==> src/rtl/moore_seq_tx.sv <==
// moore_seq_tx: serial stimulus transmitter for the Moore sequence detector.
//
// A burst is requested with start while idle. The pattern, length and repeat
// count are latched into shadow registers, then bits [len-1:0] of the pattern
// are shifted out MSB-first on x1, one bit per clock. Repeats are separated
// by GAP idle cycles (x1=0, tx_valid=0). A one-cycle done pulse ends the burst.
// A start with an illegal length is rejected with a one-cycle err pulse.
//
// Optional feature (macro MOORE_SEQ_TX_DET_COUNT_EN): det_count counts clocks
// with z1=1 while busy, saturating, cleared on reset and on an accepted start.
// Without the macro det_count is tied to 0 and z1 is unused.
//
// Ports:
//   clk        clock, rising edge
//   rst        synchronous active-high reset
//   start      burst request, sampled only in IDLE
//   pattern    bits to send, bit len-1 first
//   len        bits per repeat, legal 1..PAT_W
//   reps       number of repeats, 0 treated as 1
//   z1         detector output (used only with the counter feature)
//   x1         registered serial bit to the detector
//   tx_valid   x1 carries a pattern bit
//   busy       high from accept through the done cycle
//   done       one-cycle end-of-burst pulse
//   err        one-cycle rejected-start pulse
//   det_count  z1 pulses counted during the current or last burst
module moore_seq_tx #(
  parameter int PAT_W = 8,
  parameter int LEN_W = 4,
  parameter int REP_W = 4,
  parameter int GAP   = 2,
  parameter int CNT_W = 8
) (
  input  logic             clk,
  input  logic             rst,
  input  logic             start,
  input  logic [PAT_W-1:0] pattern,
  input  logic [LEN_W-1:0] len,
  input  logic [REP_W-1:0] reps,
  input  logic             z1,
  output logic             x1,
  output logic             tx_valid,
  output logic             busy,
  output logic             done,
  output logic             err,
  output logic [CNT_W-1:0] det_count
);

  localparam int IDX_W = (PAT_W > 1) ? $clog2(PAT_W) : 1;
  localparam int GAP_W = (GAP > 1) ? $clog2(GAP) : 1;

  typedef enum logic [1:0] {
    S_IDLE,
    S_SEND,
    S_GAP,
    S_DONE
  } state_t;

  state_t             state_reg, state_next;
  logic [PAT_W-1:0]   pat_reg, pat_next;
  logic [LEN_W-1:0]   len_reg, len_next;
  logic [REP_W-1:0]   rep_left_reg, rep_left_next;
  logic [IDX_W-1:0]   idx_reg, idx_next;
  logic [GAP_W-1:0]   gap_cnt_reg, gap_cnt_next;
  logic               x1_reg, x1_next;
  logic               tx_valid_reg, tx_valid_next;
  logic               busy_reg, busy_next;
  logic               done_reg, done_next;
  logic               err_reg, err_next;

  logic               len_ok;
  logic               accept;
  logic [IDX_W-1:0]   start_idx;
  logic [IDX_W-1:0]   reload_idx;
  logic [IDX_W-1:0]   idx_dec;

  assign len_ok     = (len != '0) && (len <= LEN_W'(PAT_W));
  assign start_idx  = IDX_W'(len - 1'b1);
  assign reload_idx = IDX_W'(len_reg - 1'b1);
  assign idx_dec    = idx_reg - 1'b1;

  always_ff @(posedge clk) begin
    if (rst) begin
      state_reg    <= S_IDLE;
      pat_reg      <= '0;
      len_reg      <= '0;
      rep_left_reg <= '0;
      idx_reg      <= '0;
      gap_cnt_reg  <= '0;
      x1_reg       <= 1'b0;
      tx_valid_reg <= 1'b0;
      busy_reg     <= 1'b0;
      done_reg     <= 1'b0;
      err_reg      <= 1'b0;
    end else begin
      state_reg    <= state_next;
      pat_reg      <= pat_next;
      len_reg      <= len_next;
      rep_left_reg <= rep_left_next;
      idx_reg      <= idx_next;
      gap_cnt_reg  <= gap_cnt_next;
      x1_reg       <= x1_next;
      tx_valid_reg <= tx_valid_next;
      busy_reg     <= busy_next;
      done_reg     <= done_next;
      err_reg      <= err_next;
    end
  end

  // idx_reg always names the bit currently on x1; the next-state logic
  // registers the following bit so x1 stays a clean flop output.
  always_comb begin
    state_next    = state_reg;
    pat_next      = pat_reg;
    len_next      = len_reg;
    rep_left_next = rep_left_reg;
    idx_next      = idx_reg;
    gap_cnt_next  = gap_cnt_reg;
    x1_next       = 1'b0;
    tx_valid_next = 1'b0;
    busy_next     = 1'b0;
    done_next     = 1'b0;
    err_next      = 1'b0;
    accept        = 1'b0;

    unique case (state_reg)
      S_IDLE: begin
        if (start) begin
          if (len_ok) begin
            accept        = 1'b1;
            pat_next      = pattern;
            len_next      = len;
            rep_left_next = (reps == '0) ? REP_W'(1) : reps;
            idx_next      = start_idx;
            x1_next       = pattern[start_idx];
            tx_valid_next = 1'b1;
            busy_next     = 1'b1;
            state_next    = S_SEND;
          end else begin
            err_next = 1'b1;
          end
        end
      end

      S_SEND: begin
        busy_next = 1'b1;
        if (idx_reg == '0) begin
          if (rep_left_reg > REP_W'(1)) begin
            rep_left_next = rep_left_reg - 1'b1;
            if (GAP > 0) begin
              gap_cnt_next = GAP_W'((GAP > 0) ? GAP - 1 : 0);
              state_next   = S_GAP;
            end else begin
              // No gap: the next repeat starts with no bubble.
              idx_next      = reload_idx;
              x1_next       = pat_reg[reload_idx];
              tx_valid_next = 1'b1;
            end
          end else begin
            done_next  = 1'b1;
            state_next = S_DONE;
          end
        end else begin
          idx_next      = idx_dec;
          x1_next       = pat_reg[idx_dec];
          tx_valid_next = 1'b1;
        end
      end

      S_GAP: begin
        busy_next = 1'b1;
        if (gap_cnt_reg == '0) begin
          idx_next      = reload_idx;
          x1_next       = pat_reg[reload_idx];
          tx_valid_next = 1'b1;
          state_next    = S_SEND;
        end else begin
          gap_cnt_next = gap_cnt_reg - 1'b1;
        end
      end

      S_DONE: begin
        state_next = S_IDLE;
      end

      default: begin
        state_next = S_IDLE;
      end
    endcase
  end

  assign x1       = x1_reg;
  assign tx_valid = tx_valid_reg;
  assign busy     = busy_reg;
  assign done     = done_reg;
  assign err      = err_reg;

`ifdef MOORE_SEQ_TX_DET_COUNT_EN
  logic [CNT_W-1:0] det_count_reg;

  always_ff @(posedge clk) begin
    if (rst) begin
      det_count_reg <= '0;
    end else if (accept) begin
      det_count_reg <= '0;
    end else if (z1 && busy_reg && (det_count_reg != '1)) begin
      det_count_reg <= det_count_reg + 1'b1;
    end
  end

  assign det_count = det_count_reg;
`else
  logic unused_z1;
  assign unused_z1 = z1;
  assign det_count = '0;
`endif

endmodule

==> config.mk <==
export PLATFORM = ihp-sg13g2
export DESIGN_NAME = moore_seq_tx
export DESIGN_NICKNAME = d
export VERILOG_FILES = /design/src/rtl/moore_seq_tx.sv
export SDC_FILE = /design/constraint.sdc
export NUM_CORES = 1
export LEC_CHECK = 0
export ABC_CLOCK_PERIOD_IN_PS = 1850
export BUFFER_PORTS_ARGS = -buffer_cell sg13g2_buf_2
export CAP_MARGIN = 20
export CORE_MARGIN = 30
export CORE_UTILIZATION = 40
export DETAILED_ROUTE_END_ITERATION = 10
export GPL_TIMING_DRIVEN = 0
export MAX_ROUTING_LAYER = Metal4
export PLACE_DENSITY = 0.58
export SLEW_MARGIN = 25
export SYNTH_ARGS = -nofsm -noshare
export SYNTH_HDL_FRONTEND = slang
export SYNTH_SLANG_ARGS = --single-unit
==> constraint.sdc <==
create_clock -name clk -period 1.85 [get_ports clk]
set_input_delay 0.37 -clock clk [delete_from_list [all_inputs] [get_ports clk]]
set_output_delay 0.37 -clock clk [all_outputs]
set_load 0.005 [all_outputs]
* After elaboration in Yosys (flattened, before gate mapping)
Cells that the tools add are included.
Storage, ports and cells: register bits 26, output and inout bits 13
Operators by class: $add $sub $neg 5, order comparisons 5, equal/unequal tests 9, mux-type cells 40, bitwise gates (word level) 4, reductions and logical operators 16
Operators by type and width (number):
- $mux 4 | 5
- $mux 1 | 17
- $lt 3x4->1 const B | 3
- $mux 3 | 4
- $ne 2x2->1 const B | 6
- $reduce_and 5->1 | 2
- $bmux 1 s3 | 3
- $pmux 3 s3 | 1
- $sub 3x1->3 const B | 3
- $mux 2 | 4
- $pmux 2 s4 | 1
- $pmux 4 s2 | 1
- $pmux 1 s3 | 2
- $reduce_and 3->1 | 2
- $reduce_or 3->1 | 2
- $eq 2x2->1 const B | 2
- $gt 4x1->1 const B | 1
- $le 4x4->1 const B | 1
- $logic_not 4->1 | 1
- $not 1->1 | 4
- $pmux 1 s2 | 2
- $reduce_and 4->1 | 1
- $reduce_bool 2->1 | 2
- $reduce_bool 4->1 | 1
- other kinds (8) | 8

* Logic depth before layout (Yosys ltp)
Gate-level depths: netlist of the first run.
depth in word-level cells 6, gate-level depth with buffers 7

* Least setup slack after synthesis of the first run
OpenSTA, ideal clock, no wires.
path kind input -> register, start point input port len[1], end point register len_reg[0], arrival time 1.117 ns, data required time 1.724 ns, slack 0.607 ns, stages on the path 7, path buffers 2, cell sequence buf_8 > nor3_2 > xor2_1 > or2_2 > buf_8 > nand2_2 > a21oi_2
On the way: word-level cells in the longest chain between the ends 3
RTL lines:
- start, declared | line 38 | input logic [LEN_W-1:0] len,
- $le 4x4->1 or $reduce_bool 4->1 (tied branches) | line 77 | assign len_ok = (len != '0) && (len <= LEN_W'(PAT_W));
- $logic_and 1x1->1 * | line 77
- $reduce_and 3->1 (no line) *
- end signal, assigned | line 98 | len_reg <= len_next;
- end, declared | line 61 | logic [LEN_W-1:0] len_reg, len_next;
Every way passes the cells marked *; elsewhere a longest branch is shown, timed or not. A chain may end at the register's enable or synchronous reset.

* Final worst setup path of the first run
start point input port len[2], end point register pat_reg[7]
On the way: word-level cells in the longest chain between the ends 3
RTL lines:
- $le 4x4->1 or $reduce_bool 4->1 (tied branches) | line 77
- $logic_and 1x1->1 * | line 77
- $reduce_and 3->1 (no line) *
- end signal, assigned | line 97 | pat_reg <= pat_next;
- end, declared | line 60 | logic [PAT_W-1:0] pat_reg, pat_next;
Marked as above.

==> metrics.txt, run 1 <==
Buf/Inv on CP 3; status completed; tap cells 0; Hold Path Class flip-flop to flip-flop; CTS root buffer buf_4; P&R area growth vs syn 17.82%; Startpoint Class input port; post-DR vias/cell 5.662; DRT antenna net count 0; CTS-repair resized insts 0; DRT iter0 DRCs 59; Sw Ratio 0.2417; top-area cell type share of the netlist area 0.4035; I/O Buffers 20; Worst Setup End Kind flip-flop; final setup fails 0; gpl congestion 0.6564; # clock sinks 26; register share of total power 0.596; register area share after synthesis 0.4035; cell row count 23; die area ~22000 um2; via count between 1500 and 2000; vias in the first global route approximately 1600; main combinational cell family by area after synthesis simple AND/OR/NAND/NOR gates; XOR/XNOR Fraction of Synth Area 0.01839; Mapped Avg Cell Area between 15 and 20 um2; max incr delay on CP 0.26 ns; Synth Register Bits 26; minimum clock period 1.472 ns; drt first pass iters 4; multiplexer share of the synthesized area 0.06495; worst slew pin tran 0.2572 ns; final hold violations 0; post-CTS setup buffers 0; max-fanout violation count 0; die width 148.8 um; synthesized area 3157 um2; antenna violations before repair 0; relative slew slack 0.8974; max reg flops 8; WL per Instance ~24 um; Filler cells 492; Die Y roughly 150 um; Synth Instances 204; Setup TNS 0 ns; Starting Density 0.4112; kind of critical path input port to flip-flop; # nets final 292; Clock Tree Buf Depth 2; remaining routing DRC violations 0; Setup WS pre-CTS around 0.18 ns; Tcrit/Tclk final 0.7956; routed wire length roughly 6.4 mm; # diodes 0; cts hold-fix bufs 0; cell chain of the critical path buf_2, nor3_2, xor2_1, or2_2, buf_8, buf_1, nand2_2, a21oi_2; Yosys top cell by area dfrbpq_1; H-tree levels 2; Distinct cells, synth 35; CTS clk-pin slew, worst paths approximately 0.05 ns; CTS tree built; Worst-Skew Late Latency 0.20 ns; io pins 33; All-Layer GR Usage 0.05527; Clock power frac 0.156; post-synthesis compound-gate area fraction 0.1787; largest net degree at the start of global routing 9; CP Max Fanout 8; global-route wire length before repair 9.864 mm; MaxCap Viol Count 0; worst setup margin 0.3780 ns; critical path data arrival time 1.55 ns; Ys Warns 1; pwr dens between 300 and 400 nW/um2; fin area roughly 3700 um2; Slowest cell on crit path xor2_1; Peak Freq 679.4 MHz; switching power 0.0003528 W; synth top area cells dfrbpq_1 (40%), a21oi_1 (5.5%), a21oi_2 (4.6%); post-synthesis simple-gate area fraction 0.2563; Core Region approximately 7700 um2; cell family with the largest share of critical-path delay simple AND/OR/NAND/NOR gates; total grt overflow 0; unrepaired setup endpoints after global routing no; dpl hpwl 5.171 mm; Worst Path Required roughly 1.9 ns; combinational group share of total power 0.247; Final Skew around 0.0047 ns; internal power 0.001107 W; total CTS buffers 5; proportion of layout cells with a drive suffix above 1 0.1985; Post-DP Area between 3000 and 4000 um2; Peak supply drop 0.003443 V; Pleak 255.8 nW; Final Slew Violations 0
==> power groups by stage <==
stage / registers, W / logic, W / clock network, W
global route: 0.000875 / 0.000399 / 0.000255
floorplan: 0.000872 / 0.000267 / 0
detailed placement: 0.000882 / 0.000358 / 0
finish: 0.000871 / 0.000361 / 0.000228
CTS: 0.000870 / 0.000362 / 0.000237
global placement: 0.000881 / 0.000348 / 0
==> cell families after synthesis <==
family / after synthesis
other: 2
flip-flops: 26
buffers and inverters: 25
AND/OR/NAND/NOR: 87
AO/OA/AOI/OAI: 52
XOR/XNOR: 4
multiplexers: 8
==> cells in the final DEF (no fill, tap or decap), drive strengths merged, types with 4 or more instances in the layout <==
cell type,n
a21o,4
a21oi,29
a22oi,4
and2,5
buf,54
dfrbpq,26
inv,7
mux2,5
nand2,30
nand3b,4
nor2,10
nor2b,12
nor3,10
o21ai,12
or3,5
tiehi,26
tielo,8
==> worst register-to-register path, delay by kind of cell (launching register included) <==
family          cells  stage delay [ns]
flops               1             0.17
buf+inv             4             0.49
simple gates        4             0.51
compound gates      1             0.06
==> metal layers <==
| layer | track usage | vias to the layer above | share of wire | wire, um |
|---|---|---|---|---|
| Metal5 | - | - | 0 | 0 |
| Metal1 | - | 825 | - | - |
| Metal3 | 0.06699 | 13 | 0.49 | 3115 |
| Metal4 | 0 | 0 | 0.0083 | 53 |
| Metal2 | 0.09547 | 702 | 0.50 | 3231 |
==> worst paths after layout <==
path | from | end | slack, ns | cells past startpoint
max | len[2] | pat_reg[7] | 0.38 | 8
min | pat_reg[7] | pat_reg[7] | 0.31 | 2
max reg2reg | state_reg[1] | pat_reg[7] | 0.49 | 9
min reg2reg | pat_reg[7] | pat_reg[7] | 0.31 | 2
==> through the flow <==
step	hold WS (ns)	power (W)	cells	utilization
after floorplan	0.2783	0.001139	236	-
after global placement	0.2889	0.001229	256	0.4650
after detailed placement	0.2941	0.001240	265	0.4735
after CTS	0.3080	0.001469	272	0.4844
after global routing	0.3235	0.001529	272	0.4844
final	0.3085	0.001460	272	0.4844
==> area by class of cell <==
type | count | area [um2] | area share
clock buffers | 5 | 72.58 | 0.01951
tie cells | 34 | 246.8 | 0.06634
plain buffers | 20 | 205.0 | 0.05512
multi-input cells | 151 | 1637 | 0.4400
flip-flops and latches | 26 | 1274 | 0.3424
clock inverters | 2 | 10.89 | 0.002927
inverters | 5 | 27.22 | 0.007317
repair buffers | 29 | 246.8 | 0.06634
==> cell usage after synthesis <==
cell	n
nor3_2	1
mux4_1	3
o21ai_1	12
mux2_1	5
or3_1	5
xnor2_1	1
buf_8	3
tiehi	1
nor3_1	9
a22oi_1	4
and2_1	5
nor2b_2	1
a21oi_1	19
buf_2	2
a21o_1	4
a21oi_2	10
nand3b_1	4
a221oi_1	3
nor2b_1	11
or2_2	1
buf_4	1
nor4_1	2
inv_1	5
nand2_2	10
and4_1	1
nand3_1	2
nand4_1	1
xor2_1	3
dfrbpq_1	26
tielo	1
buf_1	14
nor2_1	10
nand2_1	20
nand2b_1	3
or2_1	1
Power figures use the tool's default switching activity.
==> run 2, diff against run 1 <==
--- a/config.mk
+++ b/config.mk
@@ -5,7 +5,7 @@
 export SDC_FILE = /design/constraint.sdc
 export NUM_CORES = 1
 export LEC_CHECK = 0
-export ABC_CLOCK_PERIOD_IN_PS = 1850
+export ABC_CLOCK_PERIOD_IN_PS = 1460
 export BUFFER_PORTS_ARGS = -buffer_cell sg13g2_buf_2
 export CAP_MARGIN = 20
 export CORE_MARGIN = 30
==> constraint.sdc (replaced) <==
create_clock -name clk -period 1.46 [get_ports clk]
set_input_delay 0.292 -clock clk [delete_from_list [all_inputs] [get_ports clk]]
set_output_delay 0.292 -clock clk [all_outputs]
set_load 0.005 [all_outputs]
==> run 2 against run 1 <==
  * Via count is 0.84% higher
  * Register-to-register slack lost 0.39 ns
  * Critical endpoint unchanged
  * Sequential share of layout area decreased by 0.13 points
  * Hold slack worse by 0.040 ns
  * First-iteration DRC count shrank 17%
  * Clock power up 27%
  * Final cell count grew 0.74%
  * Largest power group unchanged
  * Clock skew about the same
==> metrics.txt, run 2 (synthesis gave the netlist of run 1 again) <==
proportion of layout cells with a drive suffix above 1 0.1971 (-0.001449); via count 1553 (+0.84%); # placed instances 265 (unchanged); WL per Instance 23.43 um (-0.42%); # diodes 0 (unchanged); Worst Path Required 1.53 ns (-0.40 ns); MaxCap Viol Count 0 (unchanged); antenna violations before repair 0 (unchanged); die width 148.8 um (unchanged); Power, Total 0.001853 W (+27%); DRT iter0 DRCs 49 (-17%); status completed; gpl congestion 0.6564 (unchanged); relative slew slack 0.8987 (+0.001330); max-fanout violation count 0 (unchanged); max reg flops 8 (unchanged); total grt overflow 0 (unchanged); routed wire length 6.420 mm (+0.31%); Clock Tree Buf Depth 2 (unchanged); Peak Freq 724.6 MHz; drt first pass iters 4 (unchanged); commonest cells after routing, fill and taps aside dfrbpq_1 (26), tiehi (26), buf_1 (25); critical path data arrival time 1.45 ns (-0.10 ns); All-Layer GR Usage 0.05527 (unchanged); Non-Filler Instances 274 (+0.74%); Final Slew Violations 0 (unchanged); kind of critical path input port to flip-flop; global-route wire length before repair 9.864 mm (unchanged); die area 22150 um2 (unchanged); remaining routing DRC violations 0 (unchanged); H-tree levels 2 (unchanged); worst slew pin tran 0.2539 ns (-0.003336 ns); Core Region 7679 um2 (unchanged); Tcrit/Tclk final 0.9453; CTS clk-pin slew, worst paths 0.05 ns (about the same); # nets final 294 (+0.68%); CTS root buffer buf_4; Hold Path Class input port to flip-flop; CTS tree built; io pins 33 (unchanged); Worst-Skew Late Latency 0.20 ns (about the same); final hold violations 0 (unchanged); unrepaired setup endpoints after global routing no; Worst Setup End Kind flip-flop; Startpoint Class input port; minimum clock period 1.380 ns; total CTS buffers 5 (unchanged); cell row count 23 (unchanged); largest net degree at the start of global routing 9 (unchanged); post-DR vias/cell 5.668 (+0.11%); Final Skew 0.005001 ns (+0.0002922 ns); Peak supply drop 0.004646 V (+35%); Post-DP Area 3636 um2 (unchanged); # clock sinks 26 (unchanged); Setup WS pre-CTS -0.1353 ns (-0.3120 ns); fin area 3734 um2 (+0.39%); worst setup margin 0.07984 ns (-0.2982 ns); Pleak 255.2 nW (-0.22%); I/O Buffers 20 (unchanged); P&R area growth vs syn 18.28%; Die Y 148.8 um (unchanged); vias in the first global route 1569 (unchanged); dpl hpwl 5.171 mm (unchanged); CP Max Fanout 8 (unchanged); final setup fails 0 (unchanged); tap cells 0 (unchanged); worst hold slack 0.2689 ns (-0.03955 ns); pwr dens 496.4 nW/um2 (+26%); Filler cells 491 (-0.20%); DRT antenna net count 0 (unchanged); Starting Density 0.4112 (unchanged)
==> run 2: cell count changes in the layout (fill, tap and decap cells not counted) <==
cell | before | now
buf_1 | 23 | 25
==> run 2: report_power, final <==
group          internal, W  switching [W]
logic             0.000210       0.000251
registers          0.00106      0.0000399
clock network     0.000131       0.000159
==> run 2: worst paths after layout <==
kind	depth (start not counted)	endpoint	from	slack (ns)
max	8	pat_reg[7]	len[2]	0.08
max reg2reg	9	pat_reg[7]	state_reg[1]	0.10
min	2	err	start	0.27
min reg2reg	2	pat_reg[7]	pat_reg[7]	0.31
==> run 2: worst max-delay path, stage by stage <==
cell and delay [ns]:
buf_2 0.08, nor3_2 0.15, xor2_1 0.25, or2_2 0.19, buf_8 0.09, buf_1 0.22, nand2_2 0.10, a21oi_2 0.07
==> run 2: what timing repair did <==
item | 4_1_cts | 5_1_grt
setup endpoints to repair | 0 | 6
hold buffers | 0 | 0
endpoints found under the hold margin | 0 | 0
resized for setup | 0 | 0
setup buffers | 0 | 2
==> run 2: per-stage QoR <==
stage	setup TNS [ns]	utilization
2_1_floorplan	0	-
3_3_place_gp	0	0.4650
3_5_place_dp	-1.056	0.4735
4_1_cts	0	0.4844
5_1_grt	0	0.4863
6_report	0	0.4863
==> run 2: per-layer routing <==
| layer | GRT usage | up-vias | wire length, um |
|---|---|---|---|
| Metal4 | 0 | 0 | 80 |
| Metal2 | 0.09547 | 708 | 3235 |
| Metal5 | - | - | 0 |
| Metal1 | - | 829 | - |
| Metal3 | 0.06699 | 16 | 3103 |
==> run 2: area by class of cell <==
class | instances | area, um2 | area share
Multi-Input combinational cell | 151 | 1637 | 0.4383
Sequential cell | 26 | 1274 | 0.3411
Timing Repair Buffer | 31 | 261.3 | 0.06997
Tie cell | 34 | 246.8 | 0.06608
Buffer | 20 | 205.0 | 0.05491
Clock buffer | 5 | 72.58 | 0.01944
Inverter | 5 | 27.22 | 0.007289
Clock inverter | 2 | 10.89 | 0.002915
==> run 3, diff against run 2 <==
--- a/config.mk
+++ b/config.mk
@@ -8,7 +8,7 @@
 export ABC_CLOCK_PERIOD_IN_PS = 1460
 export BUFFER_PORTS_ARGS = -buffer_cell sg13g2_buf_2
 export CAP_MARGIN = 20
-export CORE_MARGIN = 30
+export CORE_MARGIN = 22
 export CORE_UTILIZATION = 40
 export DETAILED_ROUTE_END_ITERATION = 10
 export GPL_TIMING_DRIVEN = 0
==> constraint.sdc (replaced) <==
create_clock -name clk -period 1.46 [get_ports clk]
set_input_delay 0.292 -clock clk [delete_from_list [all_inputs] [get_ports clk]]
set_output_delay 0.292 -clock clk [all_outputs]
set_load 0.02 [all_outputs]
==> run 3 against run 2 <==
  * Sequential power is essentially flat
  * Flip-flop and latch count is the same
  * Critical path depth grew 1
  * Via count shrank 2.0%
  * Core utilization up 0.19 points
  * Wire length decreased by 2.8%
  * First-iteration DRC count shrank 2.0%
  * Highest routed layer unchanged
==> metrics.txt, run 3 (synthesis gave the netlist of run 1 again) <==
status completed; Tcrit/Tclk final 0.9286 (-0.01669); cts hold-fix bufs 0 (unchanged); cell row count 23 (unchanged); Min-Delay Path Depth 3 (+1); final setup fails 0 (unchanged); io pins 33 (unchanged); pwr dens 498.9 nW/um2 (+0.50%); RR Startpoint state_reg[1]; worst slew pin tran 0.2585 ns (+0.004575 ns); most common cell after layout, fill and taps aside buf_1; CTS clk-pin slew, worst paths 0.05 ns (about the same); Die Y 132.8 um (-11%); Final Skew 0.006462 ns (+0.001461 ns); Final Slew Violations 0 (unchanged); die width 132.8 um (-11%); P&R area growth vs syn 18.74%; post-DR vias/cell 5.514 (-2.7%); global-route wire length before repair 9.813 mm (-0.52%); fin area 3749 um2 (+0.39%); footprint of the multi-input gates 1637 um2 (unchanged); kind of critical path flip-flop to flip-flop; Worst-Skew Late Latency 0.20 ns (about the same); Setup WS pre-CTS -0.1394 ns (-0.004088 ns); Peak supply drop 0.002237 V (-52%); CTS root buffer buf_4; flop-to-flop setup slack 0.10 ns (about the same); # nets final 296 (+0.68%); Crit. Startpoint state_reg[1]; unrepaired setup endpoints after global routing no; max reg flops 8 (unchanged); Core Region 7679 um2 (unchanged); drt first pass iters 4 (unchanged); dpl hpwl 4.975 mm (-3.8%); # diodes 0 (unchanged); Peak Freq 737.6 MHz (+1.8%); Starting Density 0.4112 (unchanged); DRT antenna net count 0 (unchanged); Worst Setup End Kind flip-flop; MaxCap Viol Count 0 (unchanged); largest net degree at the start of global routing 9 (unchanged); Hold Path Class input port to flip-flop; antenna violations before repair 0 (unchanged); remaining routing DRC violations 0 (unchanged); # clock sinks 26 (unchanged); Filler cells 469 (-4.5%); Setup crit end pat_reg[2]; Reg area 1274 um2 (unchanged); max-fanout violation count 0 (unchanged); final hold violations 0 (unchanged); gpl congestion 0.6673 (+1.7%); worst setup margin 0.1042 ns (+0.02437 ns); Clock Tree Buf Depth 2 (unchanged); Worst Path Required 1.53 ns (about the same); total CTS buffers 5 (unchanged); Reg-to-Reg End pat_reg[2]; CP Max Fanout 8 (unchanged); CTS tree built; minimum clock period 1.356 ns (-0.02437 ns); via count 1522 (-2.0%); vias in the first global route 1555 (-0.89%); proportion of layout cells with a drive suffix above 1 0.1957 (-0.001428); Setup TNS 0 ns (unchanged); relative slew slack 0.8969 (-0.001824); tap cells 0 (unchanged); Startpoint Class flip-flop; routed wire length 6.242 mm (-2.8%); cells on worst reg2reg path 9 (unchanged); hold path start pattern[7]; H-tree levels 2 (unchanged); critical path data arrival time 1.43 ns (-0.02 ns); All-Layer GR Usage 0.06978 (+0.01451); I/O Buffers 20 (unchanged); DRT iter0 DRCs 48 (-2.0%); Post-DP Area 3636 um2 (unchanged); total grt overflow 0 (unchanged); commonest cells after routing, fill and taps aside buf_1 (27), dfrbpq_1 (26), tiehi (26); Pleak 258.6 nW (+1.3%); die area 17650 um2 (-20%); WL per Instance 22.62 um (-3.5%)
## run 3: layout make-up
class	instances	area share
Buffer	20	0.05470
Inverter	5	0.007260
Clock buffer	5	0.01936
Clock inverter	2	0.002904
Multi-Input combinational cell	151	0.4366
Tie cell	34	0.06583
Sequential cell	26	0.3398
Timing Repair Buffer	33	0.07357
## run 3: timing repair
item | in CTS | in global routing
setup buffers | 0 | 4
gates resized for setup | 0 | 0
hold endpoints to repair | 0 | 0
setup endpoints to repair | 0 | 1
## run 3: critical path, cell delays in order (launching register included)
cell and delay [ns]:
dfrbpq_1 0.17, buf_1 0.07, buf_1 0.14, nor2_1 0.14
nand2_1 0.11, or2_2 0.18, buf_8 0.09, buf_1 0.18
nand2_2 0.08, a21oi_2 0.06
## run 3: layer usage
layer	vias to the layer above	wire length, um	global-route usage
Metal1	831	-	-
Metal2	663	3281	0.1242
Metal3	28	2796	0.08137
Metal4	0	164	0
Metal5	-	0	-
## run 3: per-stage QoR
stage / std cells / total power [W] / util / hold slack, ns
2_1_floorplan: 236 / 0.001458 / - / 0.2783
5_1_grt: 276 / 0.001963 / 0.4882 / 0.2527
3_5_place_dp: 265 / 0.001587 / 0.4735 / 0.2890
3_3_place_gp: 256 / 0.001571 / 0.4650 / 0.2871
4_1_cts: 272 / 0.001883 / 0.4844 / 0.2595
6_report: 276 / 0.001870 / 0.4882 / 0.2707
## run 3: how the worst min path moves through the flow
| stage | slack [ns] | endpoint |
|---|---|---|
| 2_1_floorplan | 0.28 | pat_reg[7] |
| 6_report | 0.27 | pat_reg[7] |
| 3_3_place_gp | 0.29 | pat_reg[7] |
| 3_5_place_dp | 0.29 | pat_reg[7] |
| 5_1_grt | 0.25 | err |
| 4_1_cts | 0.26 | pat_reg[7] |
## run 3: power breakdown
group / internal [W] / total, W / switching, W
Clock: 0.000131 / 0.000292 / 0.000160
Sequential: 0.00106 / 0.00110 / 0.0000392
Combinational: 0.000212 / 0.000476 / 0.000264
Total: 0.00141 / 0.00187 / 0.000464
